Note: the PDK is modified. The flow below ran on IHP SG13G2 with a modified .lib file, in which the cells' delays, pin capacitances and power were randomly rescaled. The results are therefore not those of the original IHP SG13G2. The other PDK files (.lef, .gds, wire RC) are unchanged.

$ cat src/rtl/alu_sout_deserializer_if.sv
// Receive-side bus of the ALU serial deserializer: serial line in, decoded packets out.
// master = deserializer side, slave = serial source and packet consumer.
interface alu_sout_deserializer_if;
  logic        sout;
  logic        res_valid;
  logic [31:0] res_c;
  logic [3:0]  res_flags;
  logic [2:0]  res_crc;
  logic        crc_ok;
  logic        err_valid;
  logic [2:0]  err_flags;
  logic        parity_ok;
  logic        proto_err;

  modport master (
    input  sout,
    output res_valid, res_c, res_flags, res_crc, crc_ok,
    output err_valid, err_flags, parity_ok, proto_err
  );

  modport slave (
    output sout,
    input  res_valid, res_c, res_flags, res_crc, crc_ok,
    input  err_valid, err_flags, parity_ok, proto_err
  );
endinterface

$ cat src/rtl/alu_sout_deserializer.sv
// Samples the ALU serial line, reassembles 11-bit frames into result/error packets and
// checks framing, ordering, timeout, CRC3 and error-frame parity.
module alu_sout_deserializer #(
  parameter int unsigned TIMEOUT_CYCLES = 64
) (
  input logic                     clk,
  input logic                     rst,
  alu_sout_deserializer_if.master bus
);

  localparam int unsigned CntW = $clog2(TIMEOUT_CYCLES + 1);

  typedef enum logic [1:0] {StIdle, StShift, StCheck, StResync} state_e;

  state_e          state_q, state_d;
  logic [3:0]      bit_cnt_q, bit_cnt_d;
  logic [9:0]      frame_q, frame_d;
  logic [2:0]      data_cnt_q, data_cnt_d;
  logic [CntW-1:0] idle_cnt_q, idle_cnt_d;
  logic [31:0]     c_q, c_d;

  logic        res_valid_q, res_valid_d;
  logic [31:0] res_c_q, res_c_d;
  logic [3:0]  res_flags_q, res_flags_d;
  logic [2:0]  res_crc_q, res_crc_d;
  logic        crc_ok_q, crc_ok_d;
  logic        err_valid_q, err_valid_d;
  logic [2:0]  err_flags_q, err_flags_d;
  logic        parity_ok_q, parity_ok_d;
  logic        proto_err_q, proto_err_d;

  // Frame register after 10 shifts: {type, payload[7:0], stop}.
  logic            f_type;
  logic [7:0]      payload;
  logic            stop_bit;
  logic [2:0]      crc_calc;
  logic [CntW-1:0] idle_inc;
  logic            timeout_hit;

  function automatic logic [2:0] crc3(input logic [36:0] msg);
    logic [2:0] crc;
    logic       fb;
    crc = '0;
    for (int i = 36; i >= 0; i--) begin
      fb  = crc[2] ^ msg[i];
      crc = {crc[1], crc[0] ^ fb, fb};
    end
    return crc;
  endfunction

  assign f_type      = frame_q[9];
  assign payload     = frame_q[8:1];
  assign stop_bit    = frame_q[0];
  assign crc_calc    = crc3({c_q, 1'b0, payload[6:3]});
  assign idle_inc    = idle_cnt_q + CntW'(1);
  assign timeout_hit = (state_q == StIdle) && (data_cnt_q != 3'd0) &&
                       (idle_inc == CntW'(TIMEOUT_CYCLES));

  always_ff @(posedge clk) begin
    if (rst) begin
      state_q <= StIdle;
    end else begin
      state_q <= state_d;
    end
  end

  always_comb begin
    state_d = state_q;
    unique case (state_q)
      StIdle:   if (!bus.sout) state_d = StShift;
      StShift:  if (bit_cnt_q == 4'd10) state_d = StCheck;
      StCheck:  state_d = stop_bit ? StIdle : StResync;
      StResync: if (bus.sout) state_d = StIdle;
      default:  state_d = StIdle;
    endcase
  end

  always_comb begin
    bit_cnt_d   = bit_cnt_q;
    frame_d     = frame_q;
    data_cnt_d  = data_cnt_q;
    idle_cnt_d  = idle_cnt_q;
    c_d         = c_q;
    res_valid_d = 1'b0;
    res_c_d     = res_c_q;
    res_flags_d = res_flags_q;
    res_crc_d   = res_crc_q;
    crc_ok_d    = crc_ok_q;
    err_valid_d = 1'b0;
    err_flags_d = err_flags_q;
    parity_ok_d = parity_ok_q;
    proto_err_d = 1'b0;
    unique case (state_q)
      StIdle: begin
        if (data_cnt_q != 3'd0) idle_cnt_d = idle_inc;
        // Expiry wins over a coincident start bit; that frame opens a fresh packet.
        if (timeout_hit) begin
          proto_err_d = 1'b1;
          data_cnt_d  = 3'd0;
          idle_cnt_d  = '0;
        end
        if (!bus.sout) begin
          bit_cnt_d  = 4'd1;
          idle_cnt_d = '0;
        end
      end
      StShift: begin
        frame_d   = {frame_q[8:0], bus.sout};
        bit_cnt_d = bit_cnt_q + 4'd1;
      end
      StCheck: begin
        if (!stop_bit) begin
          proto_err_d = 1'b1;
          data_cnt_d  = 3'd0;
        end else if (!f_type) begin
          if (data_cnt_q < 3'd4) begin
            case (data_cnt_q)
              3'd0:    c_d[31:24] = payload;
              3'd1:    c_d[23:16] = payload;
              3'd2:    c_d[15:8]  = payload;
              default: c_d[7:0]   = payload;
            endcase
            data_cnt_d = data_cnt_q + 3'd1;
          end else begin
            proto_err_d = 1'b1;
            data_cnt_d  = 3'd0;
          end
        end else if (!payload[7]) begin
          if (data_cnt_q == 3'd4) begin
            res_valid_d = 1'b1;
            res_c_d     = c_q;
            res_flags_d = payload[6:3];
            res_crc_d   = payload[2:0];
            crc_ok_d    = (payload[2:0] == crc_calc);
          end else begin
            proto_err_d = 1'b1;
          end
          data_cnt_d = 3'd0;
        end else if (data_cnt_q == 3'd0) begin
          err_valid_d = 1'b1;
          err_flags_d = payload[6:4];
          parity_ok_d = (payload[0] == ^payload[7:1]) && (payload[6:4] == payload[3:1]);
        end else begin
          proto_err_d = 1'b1;
          data_cnt_d  = 3'd0;
        end
      end
      default: ;
    endcase
  end

  always_ff @(posedge clk) begin
    if (rst) begin
      bit_cnt_q   <= '0;
      frame_q     <= '0;
      data_cnt_q  <= '0;
      idle_cnt_q  <= '0;
      c_q         <= '0;
      res_valid_q <= 1'b0;
      res_c_q     <= '0;
      res_flags_q <= '0;
      res_crc_q   <= '0;
      crc_ok_q    <= 1'b0;
      err_valid_q <= 1'b0;
      err_flags_q <= '0;
      parity_ok_q <= 1'b0;
      proto_err_q <= 1'b0;
    end else begin
      bit_cnt_q   <= bit_cnt_d;
      frame_q     <= frame_d;
      data_cnt_q  <= data_cnt_d;
      idle_cnt_q  <= idle_cnt_d;
      c_q         <= c_d;
      res_valid_q <= res_valid_d;
      res_c_q     <= res_c_d;
      res_flags_q <= res_flags_d;
      res_crc_q   <= res_crc_d;
      crc_ok_q    <= crc_ok_d;
      err_valid_q <= err_valid_d;
      err_flags_q <= err_flags_d;
      parity_ok_q <= parity_ok_d;
      proto_err_q <= proto_err_d;
    end
  end

  assign bus.res_valid = res_valid_q;
  assign bus.res_c     = res_c_q;
  assign bus.res_flags = res_flags_q;
  assign bus.res_crc   = res_crc_q;
  assign bus.crc_ok    = crc_ok_q;
  assign bus.err_valid = err_valid_q;
  assign bus.err_flags = err_flags_q;
  assign bus.parity_ok = parity_ok_q;
  assign bus.proto_err = proto_err_q;

endmodule

$ cat src/flat_wrapper.sv
// flat-port wrapper written by rule: the top's interface ports become plain ports
module alu_sout_deserializer_flat 
#(
  parameter int unsigned TIMEOUT_CYCLES = 64
)
  (clk, rst, bus_sout, bus_res_valid, bus_res_c, bus_res_flags, bus_res_crc, bus_crc_ok, bus_err_valid, bus_err_flags, bus_parity_ok, bus_proto_err);
  alu_sout_deserializer_if bus_i ();
  input logic clk;
  input logic rst;
  input wire logic [$bits(bus_i.sout)-1:0] bus_sout;
  output wire logic [$bits(bus_i.res_valid)-1:0] bus_res_valid;
  output wire logic [$bits(bus_i.res_c)-1:0] bus_res_c;
  output wire logic [$bits(bus_i.res_flags)-1:0] bus_res_flags;
  output wire logic [$bits(bus_i.res_crc)-1:0] bus_res_crc;
  output wire logic [$bits(bus_i.crc_ok)-1:0] bus_crc_ok;
  output wire logic [$bits(bus_i.err_valid)-1:0] bus_err_valid;
  output wire logic [$bits(bus_i.err_flags)-1:0] bus_err_flags;
  output wire logic [$bits(bus_i.parity_ok)-1:0] bus_parity_ok;
  output wire logic [$bits(bus_i.proto_err)-1:0] bus_proto_err;
  assign bus_i.sout = bus_sout;
  assign bus_res_valid = bus_i.res_valid;
  assign bus_res_c = bus_i.res_c;
  assign bus_res_flags = bus_i.res_flags;
  assign bus_res_crc = bus_i.res_crc;
  assign bus_crc_ok = bus_i.crc_ok;
  assign bus_err_valid = bus_i.err_valid;
  assign bus_err_flags = bus_i.err_flags;
  assign bus_parity_ok = bus_i.parity_ok;
  assign bus_proto_err = bus_i.proto_err;
  alu_sout_deserializer #(.TIMEOUT_CYCLES(TIMEOUT_CYCLES)) u_core (.clk(clk), .rst(rst), .bus(bus_i));
endmodule
$ cat config.mk
export PLATFORM = ihp-sg13g2
export DESIGN_NAME = alu_sout_deserializer_flat
export DESIGN_NICKNAME = d
export VERILOG_FILES = /design/src/rtl/alu_sout_deserializer_if.sv /design/src/rtl/alu_sout_deserializer.sv /design/src/flat_wrapper.sv
export SDC_FILE = /design/constraint.sdc
export NUM_CORES = 1
export LEC_CHECK = 0
export BUFFER_PORTS_ARGS = -buffer_cell sg13g2_buf_2
export CAP_MARGIN = 20
export CORE_ASPECT_RATIO = 0.7
export CORE_UTILIZATION = 42
export DETAILED_ROUTE_END_ITERATION = 7
export HOLD_SLACK_MARGIN = 0.12
export LIB_FILES = /design/modified/sg13g2_stdcell_typ_1p20V_25C.lib
export PLACE_DENSITY = 0.64
export SYNTH_ARGS = -nofsm -noshare
export SYNTH_HDL_FRONTEND = slang
export SYNTH_SLANG_ARGS = --single-unit
$ cat constraint.sdc
create_clock -name clk -period 1.9 [get_ports clk]
set_clock_uncertainty 0.2 [all_clocks]
set_input_delay 0.19 -clock clk [delete_from_list [all_inputs] [get_ports clk]]
set_output_delay 0.19 -clock clk [all_outputs]
set_load 0.02 [all_outputs]
$ cat ihp-sg13g2_excerpts/config.mk
# Excerpt of ihp-sg13g2/config.mk
# The design's config.mk overrides what is set with ?=.
export DONT_USE_CELLS += \
sg13g2_lgcp_1 \
sg13g2_sighold \
sg13g2_slgcp_1 \
sg13g2_dfrbp_2
export CORE_MARGIN ?= 17.5
export PLACE_DENSITY ?= 0.65
export MIN_ROUTING_LAYER    ?= Metal2
export MAX_ROUTING_LAYER    ?= Metal5
$ cat ihp-sg13g2_excerpts/tech.lef
# Excerpt of ihp-sg13g2/lef/sg13g2_tech.lef
LAYER Metal1
  TYPE ROUTING ;
  DIRECTION HORIZONTAL ;
  PITCH 0.42 ;
  WIDTH 0.16 ;
END Metal1
LAYER Metal2
  TYPE ROUTING ;
  DIRECTION VERTICAL ;
  PITCH 0.48 ;
  WIDTH 0.20 ;
END Metal2
LAYER Metal3
  TYPE ROUTING ;
  DIRECTION HORIZONTAL ;
  PITCH 0.42 ;
  WIDTH 0.20 ;
END Metal3
LAYER Metal4
  TYPE ROUTING ;
  DIRECTION VERTICAL ;
  PITCH 0.48 ;
  WIDTH 0.20 ;
END Metal4
LAYER Metal5
  TYPE ROUTING ;
  DIRECTION HORIZONTAL ;
  PITCH 0.42 ;
  WIDTH 0.20 ;
END Metal5
# Excerpt of ihp-sg13g2/lef/sg13g2_stdcell.lef
SITE CoreSite
  CLASS CORE ;
  SIZE 0.48 BY 3.78 ;
END CoreSite
$ cat ihp-sg13g2_excerpts/setRC.tcl
# Excerpt of ihp-sg13g2/setRC.tcl
# Resistance in kohm and capacitance in pF, per um of wire. Final timing uses extracted values instead.
set_layer_rc -layer Metal2 -resistance 2.53519E-03 -capacitance 1.69121E-04
set_layer_rc -layer Metal3 -resistance 1.54329E-03 -capacitance 1.82832E-04
set_layer_rc -layer Metal4 -resistance 6.31424E-04 -capacitance 1.66454E-04
set_layer_rc -layer Metal5 -resistance 6.84051E-04 -capacitance 8.57431E-05
set_wire_rc -signal -resistance 2.07259E-03 -capacitance 1.73072E-04
set_wire_rc -clock -resistance 2.48603E-03 -capacitance 1.44812E-04
$ cat ihp-sg13g2_excerpts/modified/cells.lib
/* modified .lib (not the original values) */
/* Excerpt of the modified library that the flow read. Cells: for some kinds of gate, the type with
   the most instances after synthesis of run 1. Some cells of the worst setup path after synthesis
   of run 1 are included. Some of that path's arcs have their delay table, with only the index
   points near the path's slews and loads. Where several tables fit an arc's edges, the slowest sets
   its delay; tables that set no delay on this path are left out. Further tables are examples, with
   their first few index points only. Other cells, attributes and tables are omitted. */
/* /design/modified/sg13g2_stdcell_typ_1p20V_25C.lib (modified) */
library (sg13g2_stdcell_typ_1p20V_25C) {
  delay_model : table_lookup;
  capacitive_load_unit (1,pf);
  leakage_power_unit : "1pW";
  time_unit : "1ns";
  voltage_unit : "1V";
  nom_voltage : 1.2;
  power_lut_template (POWER_7x7ds1) {
    variable_1 : input_transition_time;
    variable_2 : total_output_net_capacitance;
  }
  lu_table_template (TIMING_DELAY_7x7ds1) {
    variable_1 : input_net_transition;
    variable_2 : total_output_net_capacitance;
  }
  power_lut_template (passive_POWER_7x1ds1) {
    variable_1 : input_transition_time;
  }
  cell (sg13g2_a21oi_1) {
    area : 9.072;
    cell_leakage_power : 78.9891;
    pin (Y) {
      direction : "output";
      function : "!((A1*A2)+B1)";
      max_capacitance : 0.3;
      timing () {
        related_pin : "A2";
        timing_sense : negative_unate;
        timing_type : combinational;
        cell_fall (TIMING_DELAY_7x7ds1) {
          index_1 ("0.0186, 0.0966");
          index_2 ("0.001, 0.0234, 0.039");
          values ( \
            "0.031483, 0.099535, 0.145622", \
            "0.0522181, 0.12642, 0.172889" \
          );
        }
      }
      internal_power () {
        related_pin : "B1";
        rise_power (POWER_7x7ds1) {
          index_1 ("0.0186, 0.0966");
          index_2 ("0.001, 0.0234");
          values ( \
            "0.00169768, 0.0020364", \
            "0.00165268, 0.00184801" \
          );
        }
      }
    }
    pin (A1) {
      direction : "input";
      capacitance : 0.00241114;
    }
    pin (A2) {
      direction : "input";
      capacitance : 0.00243959;
    }
    pin (B1) {
      direction : "input";
      capacitance : 0.00230263;
    }
  }
  cell (sg13g2_and2_1) {
    area : 9.072;
    cell_leakage_power : 118.345;
    pin (X) {
      direction : "output";
      function : "(A*B)";
      max_capacitance : 0.3;
      timing () {
        related_pin : "A";
        timing_sense : positive_unate;
        timing_type : combinational;
        cell_rise (TIMING_DELAY_7x7ds1) {
          index_1 ("0.0186, 0.0966");
          index_2 ("0.001, 0.0234, 0.039");
          values ( \
            "0.0490601, 0.0999607, 0.132301", \
            "0.0728805, 0.124501, 0.156785" \
          );
        }
      }
    }
    pin (A) {
      direction : "input";
      capacitance : 0.00211032;
    }
    pin (B) {
      direction : "input";
      capacitance : 0.00210498;
    }
  }
  cell (sg13g2_buf_1) {
    area : 7.2576;
    cell_leakage_power : 101.492;
    pin (X) {
      direction : "output";
      function : "A";
      max_capacitance : 0.3;
    }
    pin (A) {
      direction : "input";
      capacitance : 0.00183335;
    }
  }
  cell (sg13g2_buf_16) {
    area : 45.36;
    pin (X) {
      direction : "output";
      function : "A";
      max_capacitance : 4.8;
      timing () {
        related_pin : "A";
        timing_sense : positive_unate;
        timing_type : combinational;
        cell_rise (TIMING_DELAY_7x7ds1) {
          index_1 ("0.0186, 0.0966, 0.174");
          index_2 ("0.001, 0.3744");
          values ( \
            "0.0509323, 0.118247", \
            "0.0851851, 0.153586", \
            "0.107404, 0.177639" \
          );
        }
      }
    }
    pin (A) {
      direction : "input";
      capacitance : 0.0138104;
    }
  }
  cell (sg13g2_dfrbpq_1) {
    area : 48.9888;
    cell_leakage_power : 275.679;
    pin (Q) {
      direction : "output";
      function : "IQ";
      max_capacitance : 0.3;
      timing () {
        related_pin : "CLK";
        timing_sense : non_unate;
        timing_type : rising_edge;
        cell_rise (TIMING_DELAY_7x7ds1) {
          index_1 ("0.0186, 0.0966");
          index_2 ("0.001, 0.0234, 0.039");
          values ( \
            "0.168817, 0.23928, 0.286062", \
            "0.209394, 0.280478, 0.327385" \
          );
        }
      }
    }
    pin (CLK) {
      direction : "input";
      capacitance : 0.00307434;
      internal_power () {
        rise_power (passive_POWER_7x1ds1) {
          index_1 ("0.0186, 0.0966");
          values ( \
            "0.0101631, 0.00980766" \
          );
        }
      }
    }
    pin (D) {
      direction : "input";
      capacitance : 0.00157578;
    }
    pin (RESET_B) {
      direction : "input";
      capacitance : 0.00564619;
    }
    ff (IQ,IQN) {
      clear : "RESET_B'";
      clocked_on : "CLK";
      next_state : "D";
    }
  }
  cell (sg13g2_inv_1) {
    area : 5.4432;
    cell_leakage_power : 40.9521;
    pin (Y) {
      direction : "output";
      function : "!(A)";
      max_capacitance : 0.3;
      timing () {
        related_pin : "A";
        timing_sense : negative_unate;
        timing_type : combinational;
        cell_rise (TIMING_DELAY_7x7ds1) {
          index_1 ("0.0186, 0.0966, 0.174");
          index_2 ("0.001, 0.0234");
          values ( \
            "0.0185082, 0.0764072", \
            "0.0358501, 0.114641", \
            "0.0445134, 0.144927" \
          );
        }
      }
    }
    pin (A) {
      direction : "input";
      capacitance : 0.00220794;
    }
  }
  cell (sg13g2_nand2_1) {
    area : 7.2576;
    cell_leakage_power : 73.121;
    pin (Y) {
      direction : "output";
      function : "!(A*B)";
      max_capacitance : 0.3;
      timing () {
        related_pin : "A";
        timing_sense : negative_unate;
        timing_type : combinational;
        cell_rise (TIMING_DELAY_7x7ds1) {
          index_1 ("0.0186, 0.0966");
          index_2 ("0.001, 0.0234, 0.039");
          values ( \
            "0.0258985, 0.0990207, 0.148309", \
            "0.0498244, 0.147645, 0.198692" \
          );
        }
      }
      internal_power () {
        related_pin : "B";
        rise_power (POWER_7x7ds1) {
          index_1 ("0.0186, 0.0966, 0.174");
          index_2 ("0.001, 0.0234, 0.039");
          values ( \
            "0.00122762, 0.00132047, 0.00130493", \
            "0.00113161, 0.0012348, 0.00123807", \
            "0.00120483, 0.00119599, 0.00121934" \
          );
        }
      }
    }
    pin (A) {
      direction : "input";
      capacitance : 0.00225103;
    }
    pin (B) {
      direction : "input";
      capacitance : 0.00232293;
    }
  }
  cell (sg13g2_nor2_1) {
    area : 7.2576;
    cell_leakage_power : 77.1189;
    pin (Y) {
      direction : "output";
      function : "!(A+B)";
      max_capacitance : 0.3;
    }
    pin (A) {
      direction : "input";
      capacitance : 0.00258458;
    }
    pin (B) {
      direction : "input";
      capacitance : 0.0024812;
    }
  }
  cell (sg13g2_nor4_1) {
    area : 10.8864;
    pin (Y) {
      direction : "output";
      function : "!(A+B+C+D)";
      max_capacitance : 0.3;
      timing () {
        related_pin : "A";
        timing_sense : negative_unate;
        timing_type : combinational;
        cell_rise (TIMING_DELAY_7x7ds1) {
          index_1 ("0.0186, 0.0966");
          index_2 ("0.001, 0.0234");
          values ( \
            "0.0892199, 0.294604", \
            "0.108694, 0.314678" \
          );
        }
        cell_fall (TIMING_DELAY_7x7ds1) {
          index_1 ("0.0966, 0.174");
          index_2 ("0.001, 0.0234");
          values ( \
            "0.0492553, 0.101687", \
            "0.0657112, 0.130654" \
          );
        }
      }
    }
    pin (A) {
      direction : "input";
      capacitance : 0.00253874;
    }
    pin (B) {
      direction : "input";
      capacitance : 0.00255255;
    }
    pin (C) {
      direction : "input";
      capacitance : 0.00252648;
    }
    pin (D) {
      direction : "input";
      capacitance : 0.0024077;
    }
  }
  cell (sg13g2_o21ai_1) {
    area : 9.072;
    cell_leakage_power : 117.775;
    pin (Y) {
      direction : "output";
      function : "!((A1+A2)*B1)";
      max_capacitance : 0.3;
      timing () {
        related_pin : "A1";
        timing_sense : negative_unate;
        timing_type : combinational;
        cell_rise (TIMING_DELAY_7x7ds1) {
          index_1 ("0.0186, 0.0966, 0.174");
          index_2 ("0.001, 0.0234, 0.039");
          values ( \
            "0.0715204, 0.239281, 0.354153", \
            "0.102023, 0.273954, 0.389129", \
            "0.121856, 0.303629, 0.419225" \
          );
        }
      }
    }
    pin (A1) {
      direction : "input";
      capacitance : 0.00293325;
    }
    pin (A2) {
      direction : "input";
      capacitance : 0.00290632;
    }
    pin (B1) {
      direction : "input";
      capacitance : 0.00279238;
    }
  }
  cell (sg13g2_tiehi) {
    area : 7.2576;
    cell_leakage_power : 58.0661;
    pin (L_HI) {
      direction : "output";
      function : "1";
    }
  }
  cell (sg13g2_xnor2_1) {
    area : 14.5152;
    cell_leakage_power : 142.18;
    pin (Y) {
      direction : "output";
      function : "!(A^B)";
      max_capacitance : 0.3;
      timing () {
        related_pin : "A";
        timing_sense : positive_unate;
        timing_type : combinational;
        when : "B";
        cell_rise (TIMING_DELAY_7x7ds1) {
          index_1 ("0.0186, 0.0966, 0.174, 0.3294, 0.6408");
          index_2 ("0.001, 0.0234, 0.039");
          values ( \
            "0.0816758, 0.157811, 0.206261", \
            "0.116379, 0.193618, 0.242306", \
            "0.140118, 0.2186, 0.267477", \
            "0.174428, 0.25539, 0.304292", \
            "0.221836, 0.310709, 0.359388" \
          );
        }
      }
      timing () {
        related_pin : "B";
        timing_sense : positive_unate;
        timing_type : combinational;
        when : "A";
        cell_rise (TIMING_DELAY_7x7ds1) {
          index_1 ("0.0186, 0.0966, 0.174");
          index_2 ("0.001, 0.0234, 0.039");
          values ( \
            "0.0762405, 0.151084, 0.199028", \
            "0.112371, 0.188901, 0.237292", \
            "0.13628, 0.213812, 0.262435" \
          );
        }
      }
      timing () {
        related_pin : "B";
        timing_sense : non_unate;
        timing_type : combinational;
        cell_rise (TIMING_DELAY_7x7ds1) {
          index_1 ("0.0186, 0.0966, 0.174, 0.3294");
          index_2 ("0.001, 0.0234");
          values ( \
            "0.0527968, 0.201835", \
            "0.0844918, 0.24217", \
            "0.10437, 0.280557", \
            "0.131273, 0.347758" \
          );
        }
      }
    }
    pin (A) {
      direction : "input";
      capacitance : 0.00652128;
    }
    pin (B) {
      direction : "input";
      capacitance : 0.00590244;
    }
  }
}
(results with the modified .lib)
# Cells and area after synthesis of run 1, for the excerpt's cell types
# synth_cell_usage
cell	count	total_area_um2
nand2_1	179	1299.1
dfrbpq_1	105	5143.8
a21oi_1	100	907.2
buf_1	46	333.8
xnor2_1	42	609.6
nor2_1	19	137.9
o21ai_1	10	90.7
nor4_1	7	76.2
inv_1	7	38.1
and2_1	4	36.3
buf_16	2	90.7
tiehi	1	7.3
types not in the excerpt (13)	63	692.9
all cells	585	9463.7

# Slew, load and delay along the worst setup path after synthesis of run 1
# No wires, ideal clock.
# synth_launch
path_type	register to register
launch_clock_arrival_ns	0.0000
# synth_arcs
cell	pins	edges	input_slew_ns	fanout	output_load_pF	cell_delay_ns	t_out_ns
dfrbpq_1	CLK->Q	rise->rise	0.0000	1	0.0140	0.2001	0.2001
buf_16	A->X	rise->rise	0.0726	10	0.0316	0.0802	0.2803
xnor2_1	A->Y	rise->rise	0.0221	1	0.0059	0.1000	0.3803
xnor2_1	B->Y	rise->rise	0.0944	3	0.0199	0.2162	0.5965
xnor2_1	A->Y	rise->rise	0.2180	1	0.0059	0.1673	0.7637
xnor2_1	B->Y	rise->rise	0.1107	2	0.0118	0.1662	0.9299
xnor2_1	B->Y	rise->rise	0.1615	2	0.0050	0.1463	1.0762
nor4_1	A->Y	rise->fall	0.1052	1	0.0026	0.0549	1.1311
nor4_1	A->Y	fall->rise	0.0349	1	0.0025	0.1068	1.2379
a21oi_1	A2->Y	rise->fall	0.0816	1	0.0016	0.0502	1.2880
# synth_path_end
t_arrival_ns	1.2880
required_time_ns	1.5681
slack_ns	0.2801

(results with the modified .lib)
==> results of run 1 <==
timing repair:
item,in CTS,in global routing
endpoints found under the hold margin,58,0
hold buffers,46,0
resized for setup,0,0
sequential cells by signal, indices dropped and copies added (netlist names):
signal	count
u_core.bus.res_crc	3
u_core.bus.res_c	32
u_core.idle_cnt_q	7
u_core.bus.parity_ok	1
u_core.bus.err_valid	1
u_core.bus.res_valid	1
u_core.bus.crc_ok	1
u_core.bus.err_flags	3
u_core.c_q	32
u_core.frame_q	10
u_core.data_cnt_q	3
u_core.bus.proto_err	1
u_core.bit_cnt_q	4
u_core.bus.res_flags	4
u_core.state_q	2
cell families after synthesis:
kind of cell,Yosys count,synth area share
other,1,0.000767
XOR/XNOR,52,0.0798
AND/OR/NAND/NOR,248,0.203
flip-flops,105,0.544
AO/OA/AOI/OAI,121,0.119
buffers and inverters,58,0.0533
per-stage QoR:
step / instance area, sq um / power, mW / instances / utilization
after global routing: 12200 / 4.45 / 806 / 0.561
after detailed placement: 10600 / 2.86 / 736 / 0.488
final: 12200 / 4.32 / 806 / 0.561
after CTS: 12200 / 4.35 / 806 / 0.561
after floorplan: 10200 / 2.84 / 689 / -
after global placement: 10600 / 2.86 / 736 / 0.488
placed cells by master (no fill, tap or decap), drive strengths merged:
cell         instances
a21o                 6
a21oi              100
a22oi                5
and2                 4
and3                 1
and4                 1
buf                122
dfrbpq             105
dlygate4sd3         46
inv                  7
nand2              179
nand2b              10
nand3                3
nand3b               2
nand4                3
nor2                19
nor2b                7
nor3                12
nor4                 7
o21ai               10
tiehi              105
xnor2               42
xor2                10
power groups by stage:
stage	Combinational (mW)	Sequential, mW	Clock, mW
2_1_floorplan	0.0567	2.79	0
3_3_place_gp	0.0708	2.79	0
3_5_place_dp	0.0722	2.79	0
4_1_cts	0.0738	2.77	1.51
5_1_grt	0.0916	2.77	1.59
6_report	0.0783	2.77	1.47
worst min-delay path, stage by stage (launching register included):
cell      delay [ns]
dfrbpq_1        0.19
o21ai_1         0.05
a21oi_1         0.04
worst paths after layout:
kind                                              from                              endpoint  slack, ns  cells after the start
setup / recovery        u_core.frame_q[5]$_SDFFE_PP0P_        u_core.bus.crc_ok$_SDFFE_PP0P_       0.24                      8
hold / removal    u_core.bus.err_flags[1]$_SDFFE_PP0P_  u_core.bus.err_flags[1]$_SDFFE_PP0P_       0.12                      2
setup reg to reg        u_core.frame_q[5]$_SDFFE_PP0P_        u_core.bus.crc_ok$_SDFFE_PP0P_       0.24                      8
hold reg to reg   u_core.bus.err_flags[1]$_SDFFE_PP0P_  u_core.bus.err_flags[1]$_SDFFE_PP0P_       0.12                      2
metal layers:
layer,vias up,track usage,part of all wire,wire length [um]
Metal1,2319,-,-,-
Metal2,1926,0.174,0.50,9090
Metal3,74,0.126,0.48,8620
Metal4,0,0.000762,0.020,369
Metal5,-,0,0,0
cell type report:
cell class | count | area [sq um] | share of cell area
Sequential cell | 105 | 5140 | 0.423
Multi-Input combinational cell | 421 | 3810 | 0.313
Timing Repair Buffer | 144 | 1560 | 0.128
Clock buffer | 24 | 851 | 0.0700
Tie cell | 105 | 762 | 0.0627
Inverter | 7 | 38.1 | 0.00313
==> results.toml, run 1 <==
[outcome]
outcome = "complete, but fails checks"
violations = "max-fanout violations"

[global_routing]
grt_pass1_vias = 4572
grt_max_degree = 17
grt_pass1_wl_um = 29500
grtUsageTotal = 0.0741
grt_overflow = 0
antenna_found_initial = 0

[finish]
n_fill_cell = 1224
drive_gt1_frac = 0.0943
finalNetCount = 804
areaGrowthSynthToFinish_pct = 28.5
diodes = 0

[power_and_ir_drop]
p_int_mw = 3.62
max-vdd-ir-drop_v = 0.00676
p_leak_nw = 618
switching_share = 0.161
switching_power_mw = 0.695
clkPwrFrac = 0.341
p_seq_frac = 0.641
p_comb_frac = 0.018
p_per_area_nw_per_um2 = 355

[floorplan]
die_y_um = 161
fp.dieArea_sq_um = 34400
io_pins = 50
core_sq_um = 21700
tap_cells = 0
rows = 32
die_x_um = 214
start_util = 0.437

[clock_tree]
htreeDepth = 4
cts_made_buffers = 17
cts-root-buf = "buf_8"
clock_latency_ns = 0.24
clkTransAtPathRegs_ns = 0.03
cts_tree = "done"
cts_setup_buffers = 0
cts_sinks = 105
clockBufferDepth = 2

[timing]
max-slew-margin-rel = 0.843
hold_ws_ns = 0.116
finalCriticalPeriod_ns = 1.66
max_freq_ghz = 0.603
fin_crit_sh = 0.872
fin_setup_tns_ns = 0
setup_viol = 0
final-hold-violation-count = 0
tightestPinTransition_ns = 0.393
rsz0062_at_grt = "no"
drv_fanout = 1
layout_setup_ws_ns = 0.243
slew_violations = 0

[worst_setup_path]
path_max_fanout = 7
cp_slowest_cell = "dfrbpq_1"
critPathKind = "flip-flop to flip-flop"
crit_chain = "xnor2_1 -> xnor2_1 -> xnor2_1 -> xnor2_1 -> xnor2_1 -> nor4_1 -> nor4_1 -> a21oi_1"
crit_top_cell = "xnor2_1"
crit_required_ns = 1.81
path_buf_inv = 0
worstSetupEndpointType = "flip-flop"
crit_arrival_ns = 1.57
cpPeakStageDelay_ns = 0.27
crit_path_start_kind = "flip-flop"
crit_family = "XOR/XNOR gates"

[route]
ant_nets = 0
drc = 0
drt_wl_total_um = 18100
drt-pass1-iter-count = 4
vias_per_cell = 5.36
drt_iter0_drc = 185
wl_per_cell_um = 22.4
vias = 4319

[yosys]
synthFlopType = "dfrbpq_1"
syn_avg_cell_area_sq_um = 16.2
synth_top_area_frac = 0.544
seq_area_frac_synth = 0.544
syn_inst = 585
synth-seq-cells = 105
ys_top_cells_by_count = "nand2_1 (179), dfrbpq_1 (105), a21oi_1 (100)"
synthesis.area_sq_um = 9460
yosysWarningCount = 1
synth_top_area_cell = "dfrbpq_1"
synth_most_common_cell = "nand2_1"
ys_types = 25
synthTopCellsByArea = "dfrbpq_1 (54%), nand2_1 (14%), a21oi_1 (9.6%)"

[place]
port_buffers = 49
dp_hpwl_um = 13600
gp_congestion = 0.484
pre_cts_slack_ns = 0.276

[flow_run]
max-cap-violations = 0

[min_path]
min-delay-path-class = "flip-flop to flip-flop"
No activity file was read; power rests on OpenSTA's default activity.
==> run 2, diff against run 1 <==
CELL_PAD_IN_SITES_DETAIL_PLACEMENT = 1   (was default)
CELL_PAD_IN_SITES_GLOBAL_PLACEMENT = 1   (was default)
PLACE_DENSITY = 0.77   (was 0.64)
(results with the modified .lib)
==> run 2 against run 1 <==
  * The flow still finishes with violations (max-fanout violations)
  * Critical path type unchanged
  * Non-clock buffer count shrank 12
  * Clock-buffer cell count is the same
  * Cell count shrank 1.5%
  * Clock power is essentially flat
  * Wire length grew 12%
  * Via count grew 0.14%
  * Largest cell class unchanged
  * Register-to-register slack lost 0.10 ns
  * Sequential share of layout area grew 0.67 points
  * Critical path depth shrank 1
  * Core utilization shrank 0.87 points
  * Cell area shrank 1.6%
  * Highest routed layer is now Metal5
==> results.toml, run 2 (same netlist as run 1, synthesis figures left out) <==
[power_and_ir_drop]
max-vdd-ir-drop_v = 0.0143
p_per_area_nw_per_um2 = 362
p_leak_nw = 555

[clock_tree]
cts_resized = 0
cts_tree = "done"
cts_sinks = 105
cts_made_buffers = 17
htreeDepth = 4
cts_hold_buffers = 35
clock_latency_ns = 0.24
cts-root-buf = "buf_8"
clkTransAtPathRegs_ns = 0.03
clockBufferDepth = 2
cts_setup_buffers = 0

[timing]
fin_setup_tns_ns = 0
rsz0062_at_grt = "no"
setup_viol = 0
fin_crit_sh = 0.927
layout_setup_ws_ns = 0.138
tightestPinTransition_ns = 0.418
finalCriticalPeriod_ns = 1.76
max-slew-margin-rel = 0.833
final-hold-violation-count = 0
slew_violations = 0
drv_fanout = 1
max_freq_ghz = 0.568

[route]
vias = 4325
vias_per_cell = 5.45
drt_wl_total_um = 20200
drc = 0
ant_nets = 0
drt-pass1-iter-count = 4
wl_per_cell_um = 25.4
drt_iter0_drc = 209

[place]
dp_hpwl_um = 15100
gp_congestion = 0.488
pre_cts_slack_ns = 0.190
dp_cells = 735
placed_area_sq_um = 10500
port_buffers = 49

[floorplan]
start_util = 0.437
io_pins = 50
die_x_um = 214
rows = 32
fp.dieArea_sq_um = 34400
tap_cells = 0
die_y_um = 161
core_sq_um = 21700

[worst_setup_path]
crit_required_ns = 1.81
cp_slowest_cell = "xor2_1"
crit_arrival_ns = 1.67
path_max_fanout = 3
path_buf_inv = 0
worstSetupEndpointType = "flip-flop"
crit_path_start_kind = "flip-flop"
crit_chain = "xor2_1 -> xnor2_1 -> xor2_1 -> xnor2_1 -> nor4_1 -> nor4_1 -> a21oi_1"
crit_family = "XOR/XNOR gates"
critPathKind = "flip-flop to flip-flop"
cpPeakStageDelay_ns = 0.29

[min_path]
min-delay-path-class = "flip-flop to flip-flop"

[global_routing]
grt_max_degree = 17
grtUsagemetal2 = 0.204
grtUsageTotal = 0.0827
antenna_found_initial = 0
grt_use_metal4 = 0.00305
grt_pass1_vias = 4754
grt_overflow = 0
globalRoute.busiestLayer = "Metal2"
grtUsagemetal3 = 0.131
grt_pass1_wl_um = 32600

[finish]
drive_gt1_frac = 0.0945
final_common_cell = "nand2_1"
fin_area_sq_um = 12000
diodes = 0
areaGrowthSynthToFinish_pct = 26.5
finalNonFillerCells = 794
final_cell_mix = "nand2_1 (179), dfrbpq_1 (105), tiehi (105), a21oi_1 (100), buf_2 (51)"
finalNetCount = 792

[outcome]
outcome = "complete, but fails checks"
violations = "max-fanout violations"

[flow_run]
max-cap-violations = 0
## run 2: changes by cell type in the layout (fill, tap and decap cells not counted)
cell           before  now
dlygate4sd3_1      46   35
buf_2              52   51
## run 2: worst paths after layout
kind / start / to / slack (ns) / depth (start not counted)
worst max register to register: u_core.c_q[6]$_SDFFE_PP0P_ / u_core.bus.crc_ok$_SDFFE_PP0P_ / 0.14 / 7
worst min-delay path: u_core.bus.res_c[10]$_SDFFE_PP0P_ / u_core.bus.res_c[10]$_SDFFE_PP0P_ / 0.11 / 2
worst min register to register: u_core.bus.res_c[10]$_SDFFE_PP0P_ / u_core.bus.res_c[10]$_SDFFE_PP0P_ / 0.11 / 2
worst max-delay path: u_core.c_q[6]$_SDFFE_PP0P_ / u_core.bus.crc_ok$_SDFFE_PP0P_ / 0.14 / 7
## run 2: worst min-delay path: cells and delay by family (launching register included)
| family | cells | cell delay [ns] |
|---|---|---|
| AO/OA/AOI/OAI | 1 | 0.05 |
| flip-flops | 1 | 0.18 |
| AND/OR/NAND/NOR | 1 | 0.04 |
## run 2: layer usage
| layer | share of wire | vias up | wire, um |
|---|---|---|---|
| Metal1 | - | 2293 | - |
| Metal3 | 0.44 | 93 | 8860 |
| Metal5 | 0.00015 | - | 3 |
| Metal4 | 0.030 | 2 | 603 |
| Metal2 | 0.53 | 1937 | 10700 |
## run 2: power breakdown
part | total, mW | internal, mW | switching [mW]
clock | 1.48 | 0.845 | 0.636
combinational | 0.0811 | 0.0141 | 0.0670
sequential | 2.77 | 2.76 | 0.00543
total | 4.33 | 3.62 | 0.708
## run 2: stage by stage
| stage | power, mW | hold slack, ns | util |
|---|---|---|---|
| after floorplan | 2.84 | 0.0529 | - |
| after global placement | 2.86 | 0.0711 | 0.487 |
| after detailed placement | 2.86 | 0.0734 | 0.487 |
| after CTS | 4.36 | 0.120 | 0.553 |
| after global routing | 4.46 | 0.141 | 0.553 |
| final | 4.33 | 0.114 | 0.553 |
## run 2: area by class of cell
class	count	area [sq um]
Fill cell	1469	9690
Multi-Input combinational cell	421	3810
Clock buffer	24	851
Timing Repair Buffer	132	1370
Sequential cell	105	5140
Tie cell	105	762
Inverter	7	38.1
==> run 3, diff against run 2 <==
==> constraint.sdc (replaced) <==
create_clock -name clk -period 1.9 [get_ports clk]
set_clock_uncertainty 0.2 [all_clocks]
set_input_delay 0.475 -clock clk [delete_from_list [all_inputs] [get_ports clk]]
set_output_delay 0.475 -clock clk [all_outputs]
set_load 0.02 [all_outputs]
(results with the modified .lib)
==> run 3 against run 2 <==
  * The flow still finishes with violations (max-fanout violations)
  * Combinational power decreased by 3.5%
  * Clock-buffer cell count unchanged
  * Clock power about the same
  * Register-to-register slack improved by 0.08 ns
  * Hold slack got worse by 0.0072 ns
  * Core utilization about the same
  * Sequential cell count unchanged
  * Sequential share of layout area about the same
  * Non-clock buffer count unchanged
  * Critical path type unchanged
  * Highest routed layer is now Metal4
==> results.toml, run 3 (same netlist as run 1, synthesis figures left out) <==
[outcome]
outcome = "complete, but fails checks"
violations = "max-fanout violations"

[floorplan]
fp.dieArea_sq_um = 34400
io_pins = 50
die_y_um = 161
die_x_um = 214
core_sq_um = 21700
rows = 32
tap_cells = 0
start_util = 0.437

[place]
placed_area_sq_um = 10600
dp_cells = 736
port_buffers = 49
gp_congestion = 0.489
pre_cts_slack_ns = 0.248
dp_hpwl_um = 14800

[route]
drt_wl_total_um = 19400
drt_iter0_drc = 209
drc = 0
drt-pass1-iter-count = 4
wl_per_cell_um = 24.4
vias = 4309
vias_per_cell = 5.43
ant_nets = 0

[clock_tree]
cts-root-buf = "buf_8"
htreeDepth = 4
cts_setup_buffers = 0
clockBufferDepth = 2
cts_tree = "done"
cts_made_buffers = 17
clkTransAtPathRegs_ns = 0.03
cts_sinks = 105
clock_latency_ns = 0.24

[finish]
areaGrowthSynthToFinish_pct = 26.4
finalNetCount = 792
fin_area_sq_um = 12000
final_common_cell = "nand2_1"
final_cell_mix = "nand2_1 (179), dfrbpq_1 (105), tiehi (105), a21oi_1 (100), buf_2 (51)"
diodes = 0
finalNonFillerCells = 794
drive_gt1_frac = 0.0945

[timing]
layout_setup_ws_ns = 0.215
fin_crit_sh = 0.887
drv_fanout = 1
hold_ws_ns = 0.107
tightestPinTransition_ns = 0.423
setup_viol = 0
finalCriticalPeriod_ns = 1.68
slew_violations = 0
final-hold-violation-count = 0
max-slew-margin-rel = 0.831
fin_setup_tns_ns = 0
max_freq_ghz = 0.594
rsz0062_at_grt = "no"

[worst_setup_path]
worstSetupEndpointType = "flip-flop"
path_max_fanout = 4
crit_path_start_kind = "flip-flop"
critPathKind = "flip-flop to flip-flop"
crit_chain = "xnor2_1 -> xnor2_1 -> xnor2_1 -> xnor2_1 -> xnor2_1 -> nor4_1 -> nor4_1 -> a21oi_1"
cpPeakStageDelay_ns = 0.25
cp_slowest_cell = "dfrbpq_1"
crit_top_cell = "xnor2_1"
crit_arrival_ns = 1.60
crit_required_ns = 1.81

[global_routing]
grtUsageTotal = 0.0792
grt_pass1_wl_um = 31500
grt_overflow = 0
antenna_found_initial = 0
grt_pass1_vias = 4733
grt_max_degree = 17

[power_and_ir_drop]
p_comb_frac = 0.018
p_int_mw = 3.62
switching_power_mw = 0.703
p_leak_nw = 555
p_seq_frac = 0.640
switching_share = 0.163
clkPwrFrac = 0.342
p_per_area_nw_per_um2 = 361
max-vdd-ir-drop_v = 0.00594

[flow_run]
max-cap-violations = 0

[min_path]
min-delay-path-class = "flip-flop to flip-flop"
==> run 3: cell count changes in the layout (fill, tap and decap cells not counted) <==
cell,before,now
buf_1,46,47
dlygate4sd3_1,35,34
==> run 3: repair_timing <==
action / CTS / global route
hold endpoints to repair: 34 / 0
hold buffers: 34 / 0
setup endpoints to repair: 0 / 0
gates resized for setup: 0 / 0
==> run 3: through the flow <==
step	utilization	total power [mW]
floorplan	-	2.84
global placement	0.487	2.86
detailed placement	0.487	2.86
CTS	0.552	4.35
global route	0.552	4.45
finish	0.552	4.32
==> run 3: area by class of cell <==
type,count,area [sq um]
Fill cell,1459,9690
Sequential cell,105,5140
Inverter,7,38.1
Tie cell,105,762
Multi-Input combinational cell,421,3810
Clock buffer,24,851
Timing Repair Buffer,132,1360
==> run 3: power groups by stage <==
stage / clock (mW) / combinational, mW / sequential [mW]
2_1_floorplan: 0 / 0.0567 / 2.79
3_3_place_gp: 0 / 0.0711 / 2.79
3_5_place_dp: 0 / 0.0734 / 2.79
4_1_cts: 1.51 / 0.0739 / 2.77
5_1_grt: 1.59 / 0.0931 / 2.77
6_report: 1.48 / 0.0783 / 2.77
==> run 3: final timing paths <==
kind | startpoint | to | slack [ns] | depth (start not counted)
setup / recovery | u_core.c_q[19]$_SDFFE_PP0P_ | u_core.bus.crc_ok$_SDFFE_PP0P_ | 0.22 | 8
hold / removal | u_core.bus.res_c[30]$_SDFFE_PP0P_ | u_core.bus.res_c[30]$_SDFFE_PP0P_ | 0.11 | 2
setup reg to reg | u_core.c_q[19]$_SDFFE_PP0P_ | u_core.bus.crc_ok$_SDFFE_PP0P_ | 0.22 | 8
hold reg to reg | u_core.bus.res_c[30]$_SDFFE_PP0P_ | u_core.bus.res_c[30]$_SDFFE_PP0P_ | 0.11 | 2
==> run 3: worst max-delay path: cells and delay by family (launching register included) <==
| family | cells | cell delay [ns] |
|---|---|---|
| AO/OA/AOI/OAI | 1 | 0.06 |
| XOR/XNOR | 5 | 0.86 |
| AND/OR/NAND/NOR | 2 | 0.18 |
| flip-flops | 1 | 0.25 |
==> run 3: metal layers <==
layer	wire, um	GRT usage	share of wire	vias up
Metal5	0	0	0	-
Metal4	433	0	0.022	0
Metal3	8990	0.134	0.46	68
Metal2	9970	0.188	0.51	1947
Metal1	-	-	-	2294
